### config.mk
export PLATFORM = ihp-sg13g2
export DESIGN_NAME = regressor_buffer_flat
export DESIGN_NICKNAME = d
export VERILOG_FILES = /design/src/rtl/regressor_buffer_if.sv /design/src/rtl/regressor_buffer.sv /design/src/flat_wrapper.sv
export SDC_FILE = /design/constraint.sdc
export NUM_CORES = 1
export LEC_CHECK = 0
export ABC_AREA = 1
export BUFFER_PORTS_ARGS = -buffer_cell sg13g2_buf_2
export CAP_MARGIN = 20
export CORE_MARGIN = 18
export CORE_UTILIZATION = 50
export CTS_CLUSTER_DIAMETER = 40
export DETAILED_ROUTE_END_ITERATION = 10
export PLACE_DENSITY_LB_ADDON = 0.05
export RECOVER_POWER = 25
export SLEW_MARGIN = 30
export SYNTH_ARGS = -nofsm -noshare
export SYNTH_HDL_FRONTEND = slang
export SYNTH_SLANG_ARGS = --single-unit
export TNS_END_PERCENT = 20
### constraint.sdc
create_clock -name clk -period 2.5 [get_ports clk]
set_input_delay 0.5 -clock clk [delete_from_list [all_inputs] [get_ports clk]]
set_output_delay 0.5 -clock clk [all_outputs]
set_load 0.005 [all_outputs]
### src/rtl/regressor_buffer_if.sv
// Sample stream into the regressor buffer and the regressor/tag outputs
// it presents to the dot-product stage and the RLS controller.
interface regressor_buffer_if #(
  parameter int N     = 2,
  parameter int nBits = 32,
  parameter int log   = 2
);
  // Handshake: a sample transfers on a rising edge where s_valid & s_ready.
  // s_valid must stay high with s_data stable until then.
  // s_ready is low while hold or flush is asserted.
  logic               flush;
  logic               hold;
  logic               s_valid;
  logic               s_ready;
  logic [nBits-1:0]   s_data;
  logic [N*nBits-1:0] vec;
  logic               vec_valid;
  logic               vec_full;
  logic [log:0]       fill_count;
  logic               res_valid;

  modport master (
    output flush, hold, s_valid, s_data,
    input  s_ready, vec, vec_valid, vec_full, fill_count, res_valid
  );

  modport slave (
    input  flush, hold, s_valid, s_data,
    output s_ready, vec, vec_valid, vec_full, fill_count, res_valid
  );
endinterface

### src/rtl/regressor_buffer.sv
// N-tap delay line of sign-magnitude samples feeding the RLS dot-product
// stage, with warm-up counting, flush and a latency-matched result tag.
module regressor_buffer #(
  parameter int N     = 2,
  parameter int nBits = 32,
  parameter int log   = 2,
  parameter int LAT   = 4
) (
  input logic             clk,
  input logic             rst_n,
  regressor_buffer_if.slave bus
);

  localparam logic [log:0] FULL = (log+1)'(N);

  logic [nBits-1:0]   taps [N];
  logic [N*nBits-1:0] vec_packed;
  logic [log:0]       fill_count;
  logic               vec_valid;
  logic [LAT-1:0]     tag;
  logic               accept;

  assign bus.s_ready = ~bus.hold & ~bus.flush;
  assign accept      = bus.s_valid & bus.s_ready;

  // Taps move only on accept or flush; samples are stored bit-for-bit.
  always_ff @(posedge clk or negedge rst_n) begin
    if (!rst_n) begin
      for (int i = 0; i < N; i++) taps[i] <= '0;
    end else if (bus.flush) begin
      for (int i = 0; i < N; i++) taps[i] <= '0;
    end else if (accept) begin
      taps[0] <= bus.s_data;
      for (int i = 1; i < N; i++) taps[i] <= taps[i-1];
    end
  end

  // vec_valid marks accepts that leave the line fully populated.
  always_ff @(posedge clk or negedge rst_n) begin
    if (!rst_n) begin
      fill_count <= '0;
      vec_valid  <= 1'b0;
    end else if (bus.flush) begin
      fill_count <= '0;
      vec_valid  <= 1'b0;
    end else begin
      vec_valid <= accept && (fill_count >= FULL - 1'b1);
      if (accept && (fill_count != FULL)) fill_count <= fill_count + 1'b1;
    end
  end

  // Tag pipeline runs every cycle, hold included, since the datapath is free-running.
  always_ff @(posedge clk or negedge rst_n) begin
    if (!rst_n) begin
      tag <= '0;
    end else if (bus.flush) begin
      tag <= '0;
    end else begin
      tag[0] <= vec_valid;
      for (int i = 1; i < LAT; i++) tag[i] <= tag[i-1];
    end
  end

  always_comb begin
    vec_packed = '0;
    for (int i = 0; i < N; i++) vec_packed[N*nBits-1-i*nBits -: nBits] = taps[i];
  end

  assign bus.vec        = vec_packed;
  assign bus.vec_valid  = vec_valid;
  assign bus.vec_full   = (fill_count == FULL);
  assign bus.fill_count = fill_count;
  assign bus.res_valid  = tag[LAT-1];

endmodule

### src/flat_wrapper.sv
// flat-port wrapper written by rule: the top's interface ports become plain ports
module regressor_buffer_flat 
#(
  parameter int N     = 2,
  parameter int nBits = 32,
  parameter int log   = 2,
  parameter int LAT   = 4
)
  (clk, rst_n, bus_flush, bus_hold, bus_s_valid, bus_s_data, bus_s_ready, bus_vec, bus_vec_valid, bus_vec_full, bus_fill_count, bus_res_valid);
  regressor_buffer_if #(.N(N), .nBits(nBits), .log(log)) bus_i ();
  input logic clk;
  input logic rst_n;
  input wire logic [$bits(bus_i.flush)-1:0] bus_flush;
  input wire logic [$bits(bus_i.hold)-1:0] bus_hold;
  input wire logic [$bits(bus_i.s_valid)-1:0] bus_s_valid;
  input wire logic [$bits(bus_i.s_data)-1:0] bus_s_data;
  output wire logic [$bits(bus_i.s_ready)-1:0] bus_s_ready;
  output wire logic [$bits(bus_i.vec)-1:0] bus_vec;
  output wire logic [$bits(bus_i.vec_valid)-1:0] bus_vec_valid;
  output wire logic [$bits(bus_i.vec_full)-1:0] bus_vec_full;
  output wire logic [$bits(bus_i.fill_count)-1:0] bus_fill_count;
  output wire logic [$bits(bus_i.res_valid)-1:0] bus_res_valid;
  assign bus_i.flush = bus_flush;
  assign bus_i.hold = bus_hold;
  assign bus_i.s_valid = bus_s_valid;
  assign bus_i.s_data = bus_s_data;
  assign bus_s_ready = bus_i.s_ready;
  assign bus_vec = bus_i.vec;
  assign bus_vec_valid = bus_i.vec_valid;
  assign bus_vec_full = bus_i.vec_full;
  assign bus_fill_count = bus_i.fill_count;
  assign bus_res_valid = bus_i.res_valid;
  regressor_buffer #(.N(N), .nBits(nBits), .log(log), .LAT(LAT)) u_core (.clk(clk), .rst_n(rst_n), .bus(bus_i));
endmodule
==> tab_implementation.tex <==
\begin{tabular}{lr}
\hline
Metric & Value \\
\hline
\multicolumn{2}{l}{\textbf{Final layout}} \\
\quad Diodes inserted & 0 \\
\quad Multi-input combinational cell area & 1310 sq um \\
\quad Total number of nets in the final design & 455 \\
\quad Number of filler instances in the final layout & 486 \\
\quad Layout Cells excl Fill & 424 \\
\quad Area grow syn2layout & 26.9\% \\
\quad Reg area & 3530 sq um \\
\quad Post-route design area & 6660 sq um \\
\quad Ratio of cells with drive above 1 in the final layout & 32.1\% \\
\multicolumn{2}{l}{\textbf{Floorplanning}} \\
\quad Core region area & 10000 sq um \\
\quad Row count & 26 \\
\quad Floorplan die width & 138 um \\
\quad Initial cell density of the core & 52.4\% \\
\quad Tap cell count & 0 \\
\quad Number of ports placed on the die boundary & 108 \\
\quad Total die area & 19200 sq um \\
\quad Die height & 138 um \\
\multicolumn{2}{l}{\textbf{Timing}} \\
\quad Portion of the clock cycle consumed by the worst path in the final layout & 57.3\% \\
\quad Clock Skew & 0.00273 ns \\
\quad Final hold viol count & 0 \\
\quad Aggregate negative setup slack & 0 ns \\
\quad Number of max-slew violations in the final report & 0 \\
\quad Time the worst path needs with I/O delays and setup & 1.43 ns \\
\quad Maximum operating frequency & 0.698 GHz \\
\quad Pins over their fanout limit & 1 \\
\quad Total setup violations reported at the end of the flow & 0 \\
\quad Final worst setup slack & 1.07 ns \\
\quad Unrepaired setup endpoints after global routing & no \\
\quad Worst relative slew slack & 84.9\% \\
\quad Worst-Margin Slew & 0.378 ns \\
\multicolumn{2}{l}{\textbf{Synthesis}} \\
\quad Top-area cell type share of the netlist area & 67.3\% \\
\quad Per-instance average area after synthesis & 18.9 sq um \\
\quad Largest cells by area after synthesis & dfrbpq\_1 67\%, o21ai\_1 11\%, nand2\_1 8.4\%, inv\_1 3.6\%, nand2\_2 2.3\% \\
\quad Nets in the synthesized netlist & 314 \\
\quad Warnings from Yosys & 1 \\
\quad Sequential area share after synthesis & 67.3\% \\
\quad Number of distinct library cells after synthesis & 18 \\
\quad Area of the mapped netlist & 5240 sq um \\
\quad Flip-flop and latch count after synthesis & 72 \\
\quad Gate count after technology mapping & 277 \\
\quad Yosys top cell by area & dfrbpq\_1 \\
\multicolumn{2}{l}{\textbf{Clocking}} \\
\quad H-Tree Depth & 4 \\
\quad CTS tree & done \\
\quad Register clock-pin slew on the reported worst setup and hold paths & 0.03 ns \\
\quad TritonCTS Buffers & 17 \\
\quad Post-CTS setup buffers & 0 \\
\quad Count of instances resized after the clock tree is built & 0 \\
\quad \# clock sinks & 72 \\
\quad Maximum clock path buffer count & 2 \\
\quad Root buf cell & buf\_4 \\
\quad Clock network latency to the later pin of the worst-skew pair & 0.33 ns \\
\quad Number of hold-repair buffers added at the cts stage & 0 \\
\multicolumn{2}{l}{\textbf{Critical path}} \\
\quad Worst path bufs/invs & 2 \\
\quad Startpoint kind of the worst setup timing path & flip-flop \\
\quad Critical Path RT & 2.00 ns \\
\quad Critical Path Slowest Stage Cell & dfrbpq\_1 \\
\quad WS Path Type & flip-flop to primary output \\
\quad R2R Path Start & u\_core.bus.fill\_count[1] \\
\quad Biggest fanout along the worst timing path & 5 \\
\quad CP peak stage delay & 0.22 ns \\
\quad Sequence of cells on the critical path & inv\_1 > nor3\_1 > buf\_2 \\
\quad First element of the critical path & u\_core.bus.fill\_count[1] \\
\quad Critical path capture point type & primary output \\
\quad Critical path's top delay family & flip-flops \\
\quad Data arrival at the endpoint of the critical path & 0.93 ns \\
\multicolumn{2}{l}{\textbf{Hold path}} \\
\quad Hold WC Path Type & flip-flop to flip-flop \\
\quad HP Start & u\_core.tag[1] \\
\multicolumn{2}{l}{\textbf{Route}} \\
\quad DRC Markers & 0 \\
\quad Via count & 2247 \\
\quad Count of TritonRoute iterations in the first routing pass & 4 \\
\quad Per-cell routed wire length & 25.9 um \\
\quad Wire length after detailed routing & 11.0 mm \\
\quad Routed vias/inst & 5.30 \\
\quad First-iteration detailed-routing DRC count & 131 \\
\quad Residual antenna-violating net count after detailed routing & 0 \\
\multicolumn{2}{l}{\textbf{Placement}} \\
\quad Placed cell areas & 6230 sq um \\
\quad Cell count after placement & 399 \\
\quad Pre-CTS setup slack & 0.855 ns \\
\quad Buffers added on ports & 107 \\
\quad Post-DP HPWL & 8.73 mm \\
\quad Final Wtd Congestion & 0.529 \\
\multicolumn{2}{l}{\textbf{GRT}} \\
\quad Wire length of the first global-routing pass & 17.0 mm \\
\quad Total gr overflow & 0 \\
\quad Initial antenna violation count & 0 \\
\quad Total routing resource utilization after global routing & 8.09\% \\
\quad Number of global-route vias before repair & 2452 \\
\quad Maximum number of pins on one net before global-route repair & 17 \\
\multicolumn{2}{l}{\textbf{Power}} \\
\quad Leakage power figure & 252 nW \\
\quad Total power density per cell area & 382 nW/um\^{}2 \\
\quad Max IR drop VDD & 0.00598 V \\
\quad Sum of internal, switching and leakage power & 2.54 mW \\
\multicolumn{2}{l}{\textbf{Flow run}} \\
\quad Max-capacitance violation count & 0 \\
\multicolumn{2}{l}{\textbf{Status}} \\
\quad Failing checks & max-fanout violations \\
\quad Status & finished with violations \\
\hline
\end{tabular}
## layer usage
layer | GRT usage (%) | wire length (um)
Metal2 | 21.2 | 6190
Metal3 | 12.3 | 4660
Metal4 | 0 | 108
Metal5 | 0 | 0
## report_power, final
| group | internal [mW] | switching [mW] | total, mW |
|---|---|---|---|
| clock | 0.491 | 0.307 | 0.798 |
| sequential | 1.60 | 0.0130 | 1.62 |
| combinational | 0.0513 | 0.0753 | 0.127 |
## placed cells by master, fill, tap and decap left out
master	synthesis	routed
nand2_2	11	10
a21oi_1	2	2
buf_8	4	16
nor2_1	4	4
nand3_1	1	1
inv_1	35	43
nor2b_1	5	5
buf_2	5	105
nor2_2	1	1
inv_2	2	2
nand2_1	61	62
dfrbpq_1	72	72
buf_1	2	31
o21ai_1	66	66
nor3_1	1	1
nor3_2	1	1
buf_4	3	1
xnor2_1	1	1
## cells by family after synthesis
kind of cell	share of synthesized area, %
compound gates	11.8
xor+xnor	0.277
buf+inv	7.68
flops	67.3
simple gates	13.0
## Yosys cell counts, drive strengths merged
cell	instances
xnor2	1
nor2b	5
buf	14
inv	37
dfrbpq	72
o21ai	66
nand3	1
nor3	2
nor2	5
a21oi	2
nand2	72
## layout make-up
class                           count  share of cell area, %
Timing Repair Buffer              136                   17.7
Sequential cell                    72                   53.0
Clock buffer                       17                   5.89
Inverter                           37                   3.08
Clock inverter                      8                  0.654
Multi-Input combinational cell    154                   19.7
## per-stage QoR
step                hold slack [ns]  utilization (%)
global route                  0.270             66.5
global placement              0.248             62.3
floorplan                     0.245                -
CTS                           0.262             66.6
finish                        0.260             66.5
detailed placement            0.252             62.3
## worst paths after layout
| kind | endpoint | slack [ns] | cells after the start |
|---|---|---|---|
| max | bus_vec_full | 1.07 | 3 |
| min | u_core.tag[2] | 0.26 | 1 |
| max reg2reg | u_core.bus.fill_count[1] | 1.66 | 6 |
| max in group asynchronous | u_core.bus.vec[34] | 1.31 | 4 |
| min in group asynchronous | u_core.bus.vec[19] | 0.50 | 1 |
| min reg2reg | u_core.tag[2] | 0.26 | 1 |
## sequential cells by signal, summed over array words and instances, names as in the netlist
register and cells:
u_core.tag 4, u_core.bus.vec_valid 1, u_core.bus.fill_count 3, u_core.bus.vec 64
(Power assumes the default switching activity.)
